===== src/rtl/msg_tx_scheduler.sv =====
// Keyboard message buffer with backspace, frozen and handed to the GPIO link via a data_ready/tx_done handshake.
// Latency: accepted key visible 1 cycle after its strobe; minimum send-to-EDIT round trip 4 cycles.
// Backpressure: keys arriving while busy or with a full buffer are discarded and flagged on dropped; each handshake phase is bounded by a watchdog.
module msg_tx_scheduler #(
    parameter int MSG_CHARS      = 16,
    parameter int TIMEOUT_CYCLES = 200_000_000
) (
    input  logic                           clock,
    input  logic                           RESETN,
    input  logic                           key_valid,
    input  logic [7:0]                     key_ascii,
    input  logic                           send_req,
    input  logic                           tx_done,
    output logic [8*MSG_CHARS-1:0]         message_out,
    output logic                           data_ready,
    output logic [$clog2(MSG_CHARS+1)-1:0] char_count,
    output logic                           busy,
    output logic                           dropped,
    output logic                           tx_ok,
    output logic                           tx_err
);

    localparam int CNT_W = $clog2(MSG_CHARS+1);
    localparam int WD_W  = $clog2(TIMEOUT_CYCLES);
    localparam logic [CNT_W-1:0] CNT_FULL = CNT_W'(MSG_CHARS);
    // Abort on the edge where the watchdog would step onto TIMEOUT_CYCLES-1.
    localparam logic [WD_W-1:0]  WD_LAST  = WD_W'(TIMEOUT_CYCLES - 2);
    localparam logic [7:0]       KEY_DEL  = 8'd127;

    typedef enum logic [1:0] {
        ST_EDIT    = 2'd0,
        ST_REQ     = 2'd1,
        ST_RELEASE = 2'd2,
        ST_CLEAR   = 2'd3
    } state_t;

    state_t            state_q;
    state_t            state_nxt;
    logic [WD_W-1:0]   wd_q;
    logic              wd_clr;
    logic              wd_inc;
    logic              do_append;
    logic              do_delete;
    logic              do_clear;
    logic              drop_nxt;
    logic              ok_nxt;
    logic              err_nxt;

    always_ff @(posedge clock or negedge RESETN) begin
        if (!RESETN) begin
            state_q <= ST_EDIT;
        end else begin
            state_q <= state_nxt;
        end
    end

    always_comb begin
        state_nxt = state_q;
        wd_clr    = 1'b0;
        wd_inc    = 1'b0;
        do_append = 1'b0;
        do_delete = 1'b0;
        do_clear  = 1'b0;
        drop_nxt  = 1'b0;
        ok_nxt    = 1'b0;
        err_nxt   = 1'b0;
        case (state_q)
            ST_EDIT: begin
                if (send_req && (char_count != '0)) begin
                    state_nxt = ST_REQ;
                    wd_clr    = 1'b1;
                    drop_nxt  = key_valid;
                end else if (key_valid) begin
                    if (key_ascii == KEY_DEL) begin
                        do_delete = (char_count != '0);
                    end else if (char_count == CNT_FULL) begin
                        drop_nxt  = 1'b1;
                    end else begin
                        do_append = 1'b1;
                    end
                end
            end
            ST_REQ: begin
                drop_nxt = key_valid;
                if (tx_done) begin
                    state_nxt = ST_RELEASE;
                    wd_clr    = 1'b1;
                end else if (wd_q == WD_LAST) begin
                    // Buffer is kept so the user can retry the send.
                    state_nxt = ST_EDIT;
                    err_nxt   = 1'b1;
                    wd_inc    = 1'b1;
                end else begin
                    wd_inc    = 1'b1;
                end
            end
            ST_RELEASE: begin
                drop_nxt = key_valid;
                if (!tx_done) begin
                    state_nxt = ST_CLEAR;
                    ok_nxt    = 1'b1;
                end else if (wd_q == WD_LAST) begin
                    // Transmitter already took the message, so clear anyway.
                    state_nxt = ST_CLEAR;
                    err_nxt   = 1'b1;
                    wd_inc    = 1'b1;
                end else begin
                    wd_inc    = 1'b1;
                end
            end
            ST_CLEAR: begin
                drop_nxt  = key_valid;
                do_clear  = 1'b1;
                state_nxt = ST_EDIT;
            end
            default: begin
                state_nxt = ST_EDIT;
            end
        endcase
    end

    always_ff @(posedge clock or negedge RESETN) begin
        if (!RESETN) begin
            message_out <= '0;
            char_count  <= '0;
            wd_q        <= '0;
            data_ready  <= 1'b0;
            busy        <= 1'b0;
            dropped     <= 1'b0;
            tx_ok       <= 1'b0;
            tx_err      <= 1'b0;
        end else begin
            if (do_clear) begin
                message_out <= '0;
                char_count  <= '0;
            end else if (do_append) begin
                message_out[8*(MSG_CHARS-1-int'(char_count)) +: 8] <= key_ascii;
                char_count <= char_count + CNT_W'(1);
            end else if (do_delete) begin
                message_out[8*(MSG_CHARS-int'(char_count)) +: 8] <= 8'h00;
                char_count <= char_count - CNT_W'(1);
            end

            if (wd_clr) begin
                wd_q <= '0;
            end else if (wd_inc) begin
                wd_q <= wd_q + WD_W'(1);
            end

            data_ready <= (state_nxt == ST_REQ);
            busy       <= (state_nxt != ST_EDIT);
            dropped    <= drop_nxt;
            tx_ok      <= ok_nxt;
            tx_err     <= err_nxt;
        end
    end

endmodule


===== config.mk =====
export PLATFORM = asap7
export DESIGN_NAME = msg_tx_scheduler
export DESIGN_NICKNAME = d
export VERILOG_FILES = /design/src/rtl/msg_tx_scheduler.sv
export SDC_FILE = /design/constraint.sdc
export NUM_CORES = 1
export LEC_CHECK = 0
export BUFFER_PORTS_ARGS = -buffer_cell BUFx4_ASAP7_75t_R
export CORE_MARGIN = 0.75
export CORE_UTILIZATION = 58
export CORNER = TC
export DETAILED_ROUTE_END_ITERATION = 16
export GPL_ROUTABILITY_DRIVEN = 0
export PLACE_DENSITY = 0.81
export RECOVER_POWER = 50
export SLEW_MARGIN = 15
export SYNTH_ARGS = -nofsm -noshare
export SYNTH_HDL_FRONTEND = slang
export SYNTH_SLANG_ARGS = --single-unit

===== constraint.sdc =====
# times in ps, capacitances in fF
create_clock -name clock -period 420 [get_ports clock]
set_input_delay 84 -clock clock [delete_from_list [all_inputs] [get_ports clock]]
set_output_delay 84 -clock clock [all_outputs]
set_load 5 [all_outputs]

===== asap7_excerpts/config.mk =====
# Excerpt of asap7/config.mk
# A value set with ?= is a default, which the design's own settings replace.
export DONT_USE_CELLS          = *x1p*_ASAP7* *xp*_ASAP7*
export DONT_USE_CELLS          += SDF* ICG*
export MIN_ROUTING_LAYER       ?= M2
export MIN_CLK_ROUTING_LAYER   ?= M4
export MAX_ROUTING_LAYER       ?= M7

===== asap7_excerpts/tech.lef =====
# Excerpt of asap7/lef/asap7_tech_1x_201209.lef
LAYER M2
  TYPE ROUTING ;
  DIRECTION HORIZONTAL ;
  WIDTH 0.018 ;
  PITCH 0.045 0.036 ;
END M2
LAYER M3
  TYPE ROUTING ;
  DIRECTION VERTICAL ;
  PITCH 0.036 ;
  WIDTH 0.018 ;
END M3
LAYER M4
  TYPE ROUTING ;
  DIRECTION HORIZONTAL ;
  PITCH 0.048 ;
  WIDTH 0.024 ;
END M4
LAYER M5
  TYPE ROUTING ;
  DIRECTION VERTICAL ;
  PITCH 0.048 ;
  WIDTH 0.024 ;
END M5
LAYER M6
  TYPE ROUTING ;
  DIRECTION HORIZONTAL ;
  PITCH 0.064 ;
  WIDTH 0.032 ;
END M6
LAYER M7
  TYPE ROUTING ;
  DIRECTION VERTICAL ;
  PITCH 0.064 ;
  WIDTH 0.032 ;
  TYPE ROUTING ;
  DIRECTION VERTICAL ;
END M7
# Excerpt of asap7/lef/asap7sc7p5t_28_R_1x_220121a.lef
SITE asap7sc7p5t
  CLASS CORE ;
  SIZE 0.054 BY 0.270 ;
END asap7sc7p5t

===== asap7_excerpts/setRC.tcl =====
# Excerpt of asap7/setRC.tcl
# Resistance in kohm and capacitance in fF, per um of wire. Final timing uses extracted values instead.
set_layer_rc -layer M2 -resistance 4.62311E-02 -capacitance 1.84542E-01
set_layer_rc -layer M3 -resistance 3.63251E-02 -capacitance 1.53955E-01
set_layer_rc -layer M4 -resistance 2.03083E-02 -capacitance 1.89434E-01
set_layer_rc -layer M5 -resistance 1.93005E-02 -capacitance 1.71593E-01
set_layer_rc -layer M6 -resistance 1.18619E-02 -capacitance 1.76146E-01
set_layer_rc -layer M7 -resistance 1.25311E-02 -capacitance 1.47030E-01
set_wire_rc -signal -resistance 3.23151E-02 -capacitance 1.73323E-01
set_wire_rc -clock -resistance 5.13971E-02 -capacitance 1.44549E-01

===== asap7_excerpts/cells.lib =====
/* An excerpt, not the whole library; the values are those that the flow read. It holds, for a
   selection of cell families, the type with the most instances after synthesis of run 1. It also
   covers part of the worst setup path after layout of run 1. Delay tables are given for some arcs
   of that path. The other tables are samples, cut to their first index points. Units and nominal
   conditions, the same in each file, are given once. Other cells, attributes and tables are
   omitted. */
/* asap7/lib/NLDM/asap7sc7p5t_AO_RVT_TT_nldm_211120.lib.gz */
library (asap7sc7p5t_AO_RVT_TT_nldm_211120) {
  delay_model : table_lookup;
  capacitive_load_unit (1,ff);
  leakage_power_unit : "1pW";
  time_unit : "1ps";
  voltage_unit : "1V";
  nom_temperature : 25;
  nom_voltage : 0.7;
  operating_conditions (PVT_0P7V_25C) {
    process : 1;
    temperature : 25;
    voltage : 0.7;
  }
  power_lut_template (power_template_7x7_x1) {
    variable_1 : input_transition_time;
    variable_2 : total_output_net_capacitance;
  }
  cell (AO32x1_ASAP7_75t_R) {
    area : 0.11664;
    leakage_power () {
      value : 118.948;
    }
    pin (Y) {
      direction : output;
      function : "(A1 * A2 * A3) + (B1 * B2)";
      max_capacitance : 46.08;
      internal_power () {
        related_pin : "B2";
        when : "(!A1 * !A2 * !A3 * B1)";
        rise_power (power_template_7x7_x1) {
          index_1 ("5, 10");
          index_2 ("0.72, 1.44");
          values ( \
            "0.102733, 0.106459", \
            "0.100209, 0.103892" \
          );
        }
      }
    }
    pin (A1) {
      direction : input;
      capacitance : 0.502399;
      rise_capacitance : 0.498511;
      fall_capacitance : 0.502399;
    }
    pin (A2) {
      direction : input;
      capacitance : 0.416872;
      rise_capacitance : 0.416872;
      fall_capacitance : 0.413182;
    }
    pin (A3) {
      direction : input;
      capacitance : 0.465327;
      rise_capacitance : 0.465327;
      fall_capacitance : 0.461051;
    }
    pin (B1) {
      direction : input;
      capacitance : 0.443051;
      rise_capacitance : 0.443051;
      fall_capacitance : 0.443037;
    }
    pin (B2) {
      direction : input;
      capacitance : 0.401133;
      rise_capacitance : 0.401133;
      fall_capacitance : 0.395474;
    }
  }
}
/* asap7/lib/NLDM/asap7sc7p5t_INVBUF_RVT_TT_nldm_220122.lib.gz */
library (asap7sc7p5t_INVBUF_RVT_TT_nldm_211120) {
  lu_table_template (delay_template_7x7_x1) {
    variable_1 : input_net_transition;
    variable_2 : total_output_net_capacitance;
  }
  cell (BUFx2_ASAP7_75t_R) {
    area : 0.0729;
    leakage_power () {
      value : 136.426;
    }
    pin (Y) {
      direction : output;
      function : "A";
      max_capacitance : 92.16;
    }
    pin (A) {
      direction : input;
      capacitance : 0.534279;
      rise_capacitance : 0.534279;
      fall_capacitance : 0.53423;
    }
  }
  cell (BUFx6f_ASAP7_75t_R) {
    area : 0.1458;
    pin (Y) {
      direction : output;
      function : "A";
      max_capacitance : 184.32;
      timing () {
        related_pin : "A";
        timing_sense : positive_unate;
        timing_type : combinational;
        cell_rise (delay_template_7x7_x1) {
          index_1 ("5, 10, 20, 40, 80, 160, 320");
          index_2 ("2.88, 5.76, 11.52, 23.04, 46.08, 92.16, 184.32");
          values ( \
            "14.6889, 17.1104, 21.3629, 29.3102, 44.8283, 75.684, 137.297", \
            "16.4199, 18.8364, 23.095, 31.0416, 46.5694, 77.4367, 139.047", \
            "19.7255, 22.1322, 26.3731, 34.3126, 49.7557, 80.5637, 142.182", \
            "24.7103, 27.1907, 31.4782, 39.4574, 54.9336, 85.8037, 147.427", \
            "31.5073, 34.1041, 38.4662, 46.4557, 61.9693, 92.7839, 154.335", \
            "40.4254, 43.3018, 47.886, 55.9021, 71.342, 102.21, 164.215", \
            "51.7087, 55.0676, 60.1395, 68.4044, 83.7605, 114.497, 176.085" \
          );
        }
      }
    }
    pin (A) {
      direction : input;
      capacitance : 1.20287;
      rise_capacitance : 1.20169;
      fall_capacitance : 1.20287;
    }
  }
  cell (INVx1_ASAP7_75t_R) {
    area : 0.04374;
    leakage_power () {
      value : 51.1588;
    }
    pin (Y) {
      direction : output;
      function : "!A";
      max_capacitance : 46.08;
    }
    pin (A) {
      direction : input;
      capacitance : 0.619928;
      rise_capacitance : 0.619928;
      fall_capacitance : 0.619647;
    }
  }
}
/* asap7/lib/NLDM/asap7sc7p5t_SEQ_RVT_TT_nldm_220123.lib */
library (asap7sc7p5t_SEQ_RVT_TT_nldm_220123) {
  lu_table_template (delay_template_7x7) {
    variable_1 : input_net_transition;
    variable_2 : total_output_net_capacitance;
  }
  power_lut_template (passive_power_template_7x1) {
    variable_1 : input_transition_time;
  }
  cell (DFFASRHQNx1_ASAP7_75t_R) {
    area : 0.37908;
    leakage_power () {
      value : 288.555;
    }
    pin (QN) {
      direction : output;
      function : "IQN";
      max_capacitance : 46.08;
      timing () {
        related_pin : "CLK";
        timing_sense : non_unate;
        timing_type : rising_edge;
        cell_fall (delay_template_7x7) {
          index_1 ("5, 10, 20, 40, 80, 160, 320");
          index_2 ("0.72, 1.44, 2.88, 5.76, 11.52, 23.04, 46.08");
          values ( \
            "52.3163, 58.133, 67.2161, 80.6453, 102.26, 141.037, 216.121", \
            "54.0278, 59.8579, 68.9454, 82.3745, 103.994, 142.767, 217.848", \
            "57.3852, 63.2169, 72.3062, 85.7377, 107.359, 146.133, 221.215", \
            "63.0432, 68.8819, 77.9739, 91.4094, 113.046, 151.79, 226.828", \
            "71.2421, 77.1001, 86.1947, 99.6339, 121.274, 160.028, 235.072", \
            "82.509, 88.3227, 97.4044, 110.844, 132.466, 171.227, 246.26", \
            "97.6352, 103.419, 112.47, 125.896, 147.549, 186.348, 261.403" \
          );
        }
      }
    }
    pin (CLK) {
      direction : input;
      capacitance : 0.462899;
      rise_capacitance : 0.462899;
      fall_capacitance : 0.461096;
      internal_power () {
        when : "(!D * !RESETN * !SETN * !QN)";
        rise_power (passive_power_template_7x1) {
          index_1 ("5, 10, 20");
          values ( \
            "0.267014, 0.264108, 0.259228" \
          );
        }
      }
    }
    pin (D) {
      direction : input;
      capacitance : 0.561679;
      rise_capacitance : 0.561679;
      fall_capacitance : 0.558755;
    }
    pin (RESETN) {
      direction : input;
      capacitance : 0.73979;
      rise_capacitance : 0.73979;
      fall_capacitance : 0.737324;
    }
    pin (SETN) {
      direction : input;
      capacitance : 1.07945;
      rise_capacitance : 1.07724;
      fall_capacitance : 1.07945;
    }
    ff (IQN,IQNN) {
      clear : "!SETN";
      clocked_on : "CLK";
      next_state : "!D";
      preset : "!RESETN";
    }
  }
}

* Cells and area after synthesis of run 1, for the excerpt's cell types
** Cells by type
- DFFASRHQNx1 :: count 168, area 63.685 µm²
- INVx1 :: count 152, area 6.648 µm²
- AO32x1 :: count 82, area 9.564 µm²
- BUFx2 :: count 45, area 3.280 µm²
- BUFx6f :: count 5, area 0.729 µm²
- other types (40) :: count 376, area 41.480 µm²
- all cells :: count 828, area 125.388 µm²

* Worst setup path after layout of run 1, arc by arc
With extracted wires. A load is pins plus wire; the timer also models wire resistance, so a delay can differ from the table's value at that load.
** Start of the path
- Kind :: reg2reg
- Clock arrival at the launching flip-flop :: 83.5 ps
** Arcs
- DFFASRHQNx1 :: pins CLK -> QN, edges rise -> fall, wire delay to the input 0.0 ps, input transition 16.9 ps, output load 2.42 fF, arc delay 68.3 ps, output arrival 151.7 ps
- BUFx3 :: pins A -> Y, edges fall -> fall, wire delay to the input 0.1 ps, input transition 35.4 ps, output load 9.92 fF, arc delay 37.1 ps, output arrival 188.9 ps
- AND4x2 :: pins B -> Y, edges fall -> fall, wire delay to the input 1.1 ps, input transition 29.2 ps, output load 3.83 fF, arc delay 30.0 ps, output arrival 220.0 ps
- AOI21x1 :: pins A2 -> Y, edges fall -> rise, wire delay to the input 0.4 ps, input transition 18.1 ps, output load 2.31 fF, arc delay 20.0 ps, output arrival 240.4 ps
- AND3x4 :: pins C -> Y, edges rise -> rise, wire delay to the input 0.4 ps, input transition 32.9 ps, output load 3.14 fF, arc delay 33.7 ps, output arrival 274.4 ps
- BUFx6f :: pins A -> Y, edges rise -> rise, wire delay to the input 0.1 ps, input transition 15.1 ps, output load 72.88 fF, arc delay 53.6 ps, output arrival 328.2 ps
- AOI22x1 :: pins B2 -> Y, edges rise -> fall, wire delay to the input 23.7 ps, input transition 143.8 ps, output load 11.01 fF, arc delay 79.4 ps, output arrival 431.4 ps
- OAI22x1 :: pins A2 -> Y, edges fall -> rise, wire delay to the input 1.8 ps, input transition 105.8 ps, output load 0.80 fF, arc delay 28.1 ps, output arrival 461.2 ps
** At the end point
- Arrival time :: 461.3 ps
- Data required time :: 480.8 ps
- Path slack :: 19.5 ps

==> results.tsv, run 1 <==
metric	value	unit
Pins Over Slew Limit	95	
Leakage	119	nW
top cells by count, synth	168 x DFFASRHQNx1, 152 x INVx1, 82 x AO32x1	
hpwl dp	2.03	mm
synthesized instance count	828	
Data required, critical path	481	ps
Final nets	1145	
CP Max Fanout	110	
post-synthesis sequential area ratio	0.508	
FMAX	2500	MHz
final antenna-violating net count	0	
die area	263	sq um
WL final	2.84	mm
DRT Pass-1 Iters	4	
final hold vios	0	
unrepaired setup endpoints after global routing	false	
Layout area overhead	23.2	%
vias in the first global route	8611	
maximum VDD drop	4.08	mV
Hold Path Class	primary input to async pin	
Synth Flop Type	DFFASRHQNx1	
fin area	154	sq um
critical path class	flop to flop	
slowest CP cell	AOI22x1	
TritonCTS clock tree	done	
clk root buf	BUFx4	
Synth cell types	45	
I/O pin count	151	
Clock transition at path regs	17	ps
first-pass GRT wire length	4.48	mm
critical-path cell list	BUFx3 -> AND4x2 -> AOI21x1 -> AND3x4 -> BUFx6f -> AOI22x1 -> OAI22x1	
Rel. slew slack	-0.354	
share of cells above drive strength 1	0.259	
clock buffer count from CTS	17	
Area after DPL	148	sq um
H-Tree Level Count	4	
period utilisation layout	0.954	
Power Density	9700	mW/mm^2
number of inserted diodes	0	
Port-buffer cells	150	
global route overflow	0	
Setup Viol. Count Final	0	
worst slew pin tran	433	ps
CTS Sinks	168	
largest area contributor in the netlist	DFFASRHQNx1	
largest net degree at the start of global routing	111	
num rows	54	
arrival time worst endpoint	461	ps
via count of the routed design	9796	
post-synth top area share	0.508	
post-DR wirelength/cell	2.27	um
Yosys reg bits	168	
CTS Buffer Depth	2	
Residual DRC	0	
most common cell in the netlist	DFFASRHQNx1	
max-cap viol count	0	
dominant cells by area after synthesis	DFFASRHQNx1 51%, AO32x1 7.6%, INVx1 5.3%	
Total Negative Setup Slacks	0	ps
status	finished, violations left	
Core ar.	214	sq um
Post-Route Skew	7.99	ps
Worst-Skew Late Latency	87	ps
Tmin final	400	ps
Post-Syn Area	125	sq um
crit start category	flop	
Vias/cell	7.82	
Critical Path End Type	flop	
Die Ht	16.2	um
violated checks	slew limit	
DR iter-0 viols	402	
Die Width	16.2	um
critical path's largest stage delay	79	ps
gr usage total	0.132	
asr flop ratio synth	1.00	
Ys Warns	1	
cts repair resizes	0	
Initial Util	0.586	
Syn Area/Cell	0.151	sq um
[path summary, 6_finish.rpt]
path,startpoint,endpoint,slack (ps),cells past startpoint
worst min-delay path,RESETN,message_out[107],16,2
worst max register to register,char_count[2],message_out[37],20,7
worst min register to register,message_out[56],message_out[56],57,1
worst max-delay path,char_count[2],message_out[37],20,7
min in group clock,key_valid,dropped,28,2
max in group asynchronous,RESETN,wd_q[20],159,3
[cell families (layout without fill, tap and decap cells)]
family          Yosys count  after routing  synth area share
compound gates          213            213             0.212
other cells               1            168          0.000349
flops                   168            168             0.508
xor+xnor                  6              6           0.00767
fa+ha+maj                 1              1           0.00163
buf+inv                 215            364            0.0956
simple gates            224            224             0.175
[final cells by class]
type | count | area, sq um
tie cells | 168 | 7.35
repair buffers | 178 | 17.7
clock buffers | 19 | 3.78
flip-flops and latches | 168 | 63.7
multi-input cells | 444 | 49.7
clock inverters | 13 | 2.29
fillers | 1100 | 59.7
well taps | 108 | 3.15
inverters | 154 | 6.78
[metal layers]
metal / wire length (um) / global-route usage / vias up / share of wire
M1: - / - / 3416 / -
M2: 903 / 0.318 / 5330 / 0.32
M3: 1440 / 0.267 / 937 / 0.51
M4: 409 / 0.0327 / 113 / 0.14
M5: 92 / 0.0340 / 0 / 0.032
M6: 0 / 0 / 0 / 0
M7: 0 / 0 / - / 0
[flip-flops by register name (all words and copies together), names as in the netlist]
register     flops
wd_q            28
data_ready       1
state_q          2
dropped          1
tx_ok            1
busy             1
char_count       5
tx_err           1
message_out    128
[report_power, final]
part / internal, mW / leakage, nW / switching, mW
clock: 0.205 / 7.22 / 0.200
sequential: 0.360 / 23.9 / 0.0257
combinational: 0.241 / 88.0 / 0.466
total: 0.806 / 119 / 0.692
[critical path: cells and delay by family (launching register included)]
family | cells | cell delay [ps]
flops | 1 | 68
compound gates | 3 | 127
buf+inv | 2 | 91
simple gates | 2 | 64
[timing repair]
action,in CTS,in global routing
endpoints found under the hold margin,0,17
setup buffers,0,0
hold buffers,0,1
[cells in the final DEF (no fill, tap or decap), drive strengths merged, types with 5 or more instances in the layout]
cell         n
AND2        22
AND3        34
AND4        24
AND5        15
AO21        30
AO22         8
AO31         6
AO32        82
AOI21       10
BUF        197
CKINVDC      5
DFFASRHQN  168
INV        162
NAND2       25
NOR2        15
OA21         9
OA31         7
OAI21       21
OAI22       32
OR2         16
OR3         23
OR4         34
OR5         14
TIEHI      168
[stage by stage]
step / cells / util / hold WS, ps / worst slack [ps] / total power, mW
after floorplan: 995 / - / 55.2 / 51.2 / 0.952
after global placement: 1219 / 0.693 / 57.1 / 29.2 / 1.09
after detailed placement: 1219 / 0.693 / 57.2 / 25.4 / 1.09
after CTS: 1251 / 0.721 / 1.27 / 32.6 / 1.49
after global routing: 1252 / 0.721 / 15.6 / 7.53 / 1.54
final: 1252 / 0.721 / 16.3 / 19.5 / 1.50
Note: power is estimated with default switching activity, not from simulation.
==> run 2, diff against run 1 <==
--- a/config.mk
+++ b/config.mk
@@ -6,7 +6,7 @@
 export NUM_CORES = 1
 export LEC_CHECK = 0
 export BUFFER_PORTS_ARGS = -buffer_cell BUFx4_ASAP7_75t_R
-export CORE_MARGIN = 0.75
+export CORE_MARGIN = 1
 export CORE_UTILIZATION = 58
 export CORNER = TC
 export DETAILED_ROUTE_END_ITERATION = 16
==> run 2 against run 1 <==
The run ends with slew limit, setup timing unresolved. Utilization rose by 0.29 points. Cell count is essentially flat. Clock power down 4%. Non-clock buffer count increased by 3. Sequential share of layout area is essentially flat. Combinational power increased by 2%. Power barely moved. Clock skew down 1.9 ps. Fmax decreased by 6.8%. Hold slack improved by 11 ps. Global-route usage down 0.35 points. Largest power group unchanged.
==> results.tsv, run 2 (synthesis results as in run 1) <==
metric	value	unit	change
gr usage total	0.129		was 0.132
Tmin final	430	ps	was 400 ps
Initial Util	0.588		was 0.586
Leakage	120	nW	was 119 nW
fin cells	1253		was 1252
vias in the first global route	8718		was 8611
post-DR wirelength/cell	2.39	um	was 2.27 um
Vias/cell	7.88		was 7.82
via count of the routed design	9871		was 9796
critical-path cell list	BUFx6f -> AND4x2 -> AOI21x1 -> AND3x4 -> BUFx8 -> NAND2x1 -> OAI22x1		was BUFx3 -> AND4x2 -> AOI21x1 -> AND3x4 -> BUFx6f -> AOI22x1 -> OAI22x1
die area	279	sq um	was 263 sq um
Core ar.	213	sq um	was 214 sq um
Residual DRC	0		unchanged
global route overflow	0		unchanged
number of inserted diodes	0		unchanged
clk root buf	BUFx4		unchanged
Total Negative Setup Slacks	-129	ps	was 0 ps
Reg with most FFs	message_out		unchanged
DRT Pass-1 Iters	4		unchanged
critical path's largest stage delay	89	ps	was 79 ps
TritonCTS clock tree	done		unchanged
worst slew pin tran	341	ps	was 433 ps
period utilisation layout	1.02		was 0.954
Rel. slew slack	-0.0657		was -0.354
most frequent cells in the layout	168 x DFFASRHQNx1, 168 x TIEHIx1, 152 x INVx1		unchanged
Worst-Skew Late Latency	86	ps	was 87 ps
Die Width	16.7	um	was 16.2 um
Clock transition at path regs	18	ps	was 17 ps
Hold Path Class	primary input to flop		was primary input to async pin
CTS Sinks	168		unchanged
share of cells above drive strength 1	0.261		was 0.259
crit start category	flop		unchanged
critical path class	flop to flop		unchanged
Setup Viol. Count Final	30		was 0
Largest regs	message_out (128), wd_q (28), char_count (5)		unchanged
Data required, critical path	496	ps	was 481 ps
Layout area overhead	23.2	%	about the same
CTS Buffer Depth	2		unchanged
arrival time worst endpoint	506	ps	was 461 ps
Critical Path End Type	flop		unchanged
largest net degree at the start of global routing	111		unchanged
CP Max Fanout	110		unchanged
final hold vios	0		unchanged
DR iter-0 viols	233		was 402
num rows	54		unchanged
Final WS setup	-9.83	ps	was 19.5 ps
status	finished, violations left		unchanged
dpl ws	2.92	ps	was 25.4 ps
Fillers	1074		was 1100
slowest CP cell	NAND2x1		was AOI22x1
H-Tree Level Count	4		unchanged
hpwl dp	2.12	mm	was 2.03 mm
Pins Over Slew Limit	45		was 95
first-pass GRT wire length	4.65	mm	was 4.48 mm
unrepaired setup endpoints after global routing	true		was false
register area	63.7	sq um	unchanged
Final nets	1148		was 1145
Multi-input gate area	49.8	sq um	was 49.7 sq um
clock buffer count from CTS	17		unchanged
max reg flops	128		unchanged
violated checks	slew limit, setup timing		was slew limit
Layout Utilization	0.724		was 0.721
fin area	154	sq um	about the same
max-cap viol count	0		unchanged
Post-Route Skew	6.07	ps	was 7.99 ps
Power Density	9700	mW/mm^2	about the same
hold_ws	27.0	ps	was 16.3 ps
maximum VDD drop	3.68	mV	was 4.08 mV
final antenna-violating net count	0		unchanged
Area after DPL	149	sq um	was 148 sq um
Die Ht	16.7	um	was 16.2 um
I/O pin count	151		unchanged
Port-buffer cells	150		unchanged
dpl cells	1221		was 1219
WL final	2.99	mm	was 2.84 mm
FMAX	2330	MHz	was 2500 MHz
Total Power	1.50	mW	about the same
[run 2: path summary, 6_finish.rpt]
path	slack, ps	cells after the start	to	start
setup / recovery	-10	7	message_out[58]	char_count[3]
hold / removal	27	2	dropped	key_valid
setup reg to reg	-10	7	message_out[58]	char_count[3]
hold reg to reg	57	1	message_out[29]	message_out[29]
max in group asynchronous	160	2	message_out[22]	RESETN
min in group asynchronous	41	1	message_out[8]	RESETN
[run 2: repair_timing]
action | 4_1_cts | 5_1_grt
gates resized for setup | 0 | 7
endpoints found under the setup margin | 0 | 41
hold buffers | 0 | 0
hold endpoints to repair | 0 | 0
setup buffers | 0 | 2
[run 2: where the power goes]
group,total (mW),internal (mW),switching (mW)
registers,0.386,0.360,0.0253
logic,0.724,0.250,0.474
clock network,0.389,0.199,0.190
total,1.50,0.809,0.689
[run 2: routing by layer]
metal | track usage | up-vias | share of wire | routed length, um
M1 | - | 3419 | - | -
M5 | 0.0282 | 5 | 0.028 | 85
M3 | 0.269 | 997 | 0.51 | 1540
M6 | 0.000224 | 0 | 0.00067 | 2
M2 | 0.298 | 5331 | 0.31 | 924
M4 | 0.0352 | 119 | 0.15 | 438
M7 | 0 | - | 0 | 0
[run 2: worst max-delay path, delay by kind of cell (launching register included)]
| family | cells | cell delay (ps) |
|---|---|---|
| DFF | 1 | 68 |
| and+or+nand+nor | 3 | 170 |
| AOI/OAI and AO/OA | 2 | 42 |
| buffers and inverters | 2 | 70 |
[run 2: cell type report]
| type | count | area share |
|---|---|---|
| sequential | 168 | 0.412 |
| tie | 168 | 0.0476 |
| multi-input combinational | 444 | 0.322 |
| timing repair buffer | 181 | 0.118 |
| tap | 108 | 0.0204 |
| clock inverter | 11 | 0.0110 |
| clock buffer | 19 | 0.0243 |
| inverter | 154 | 0.0439 |
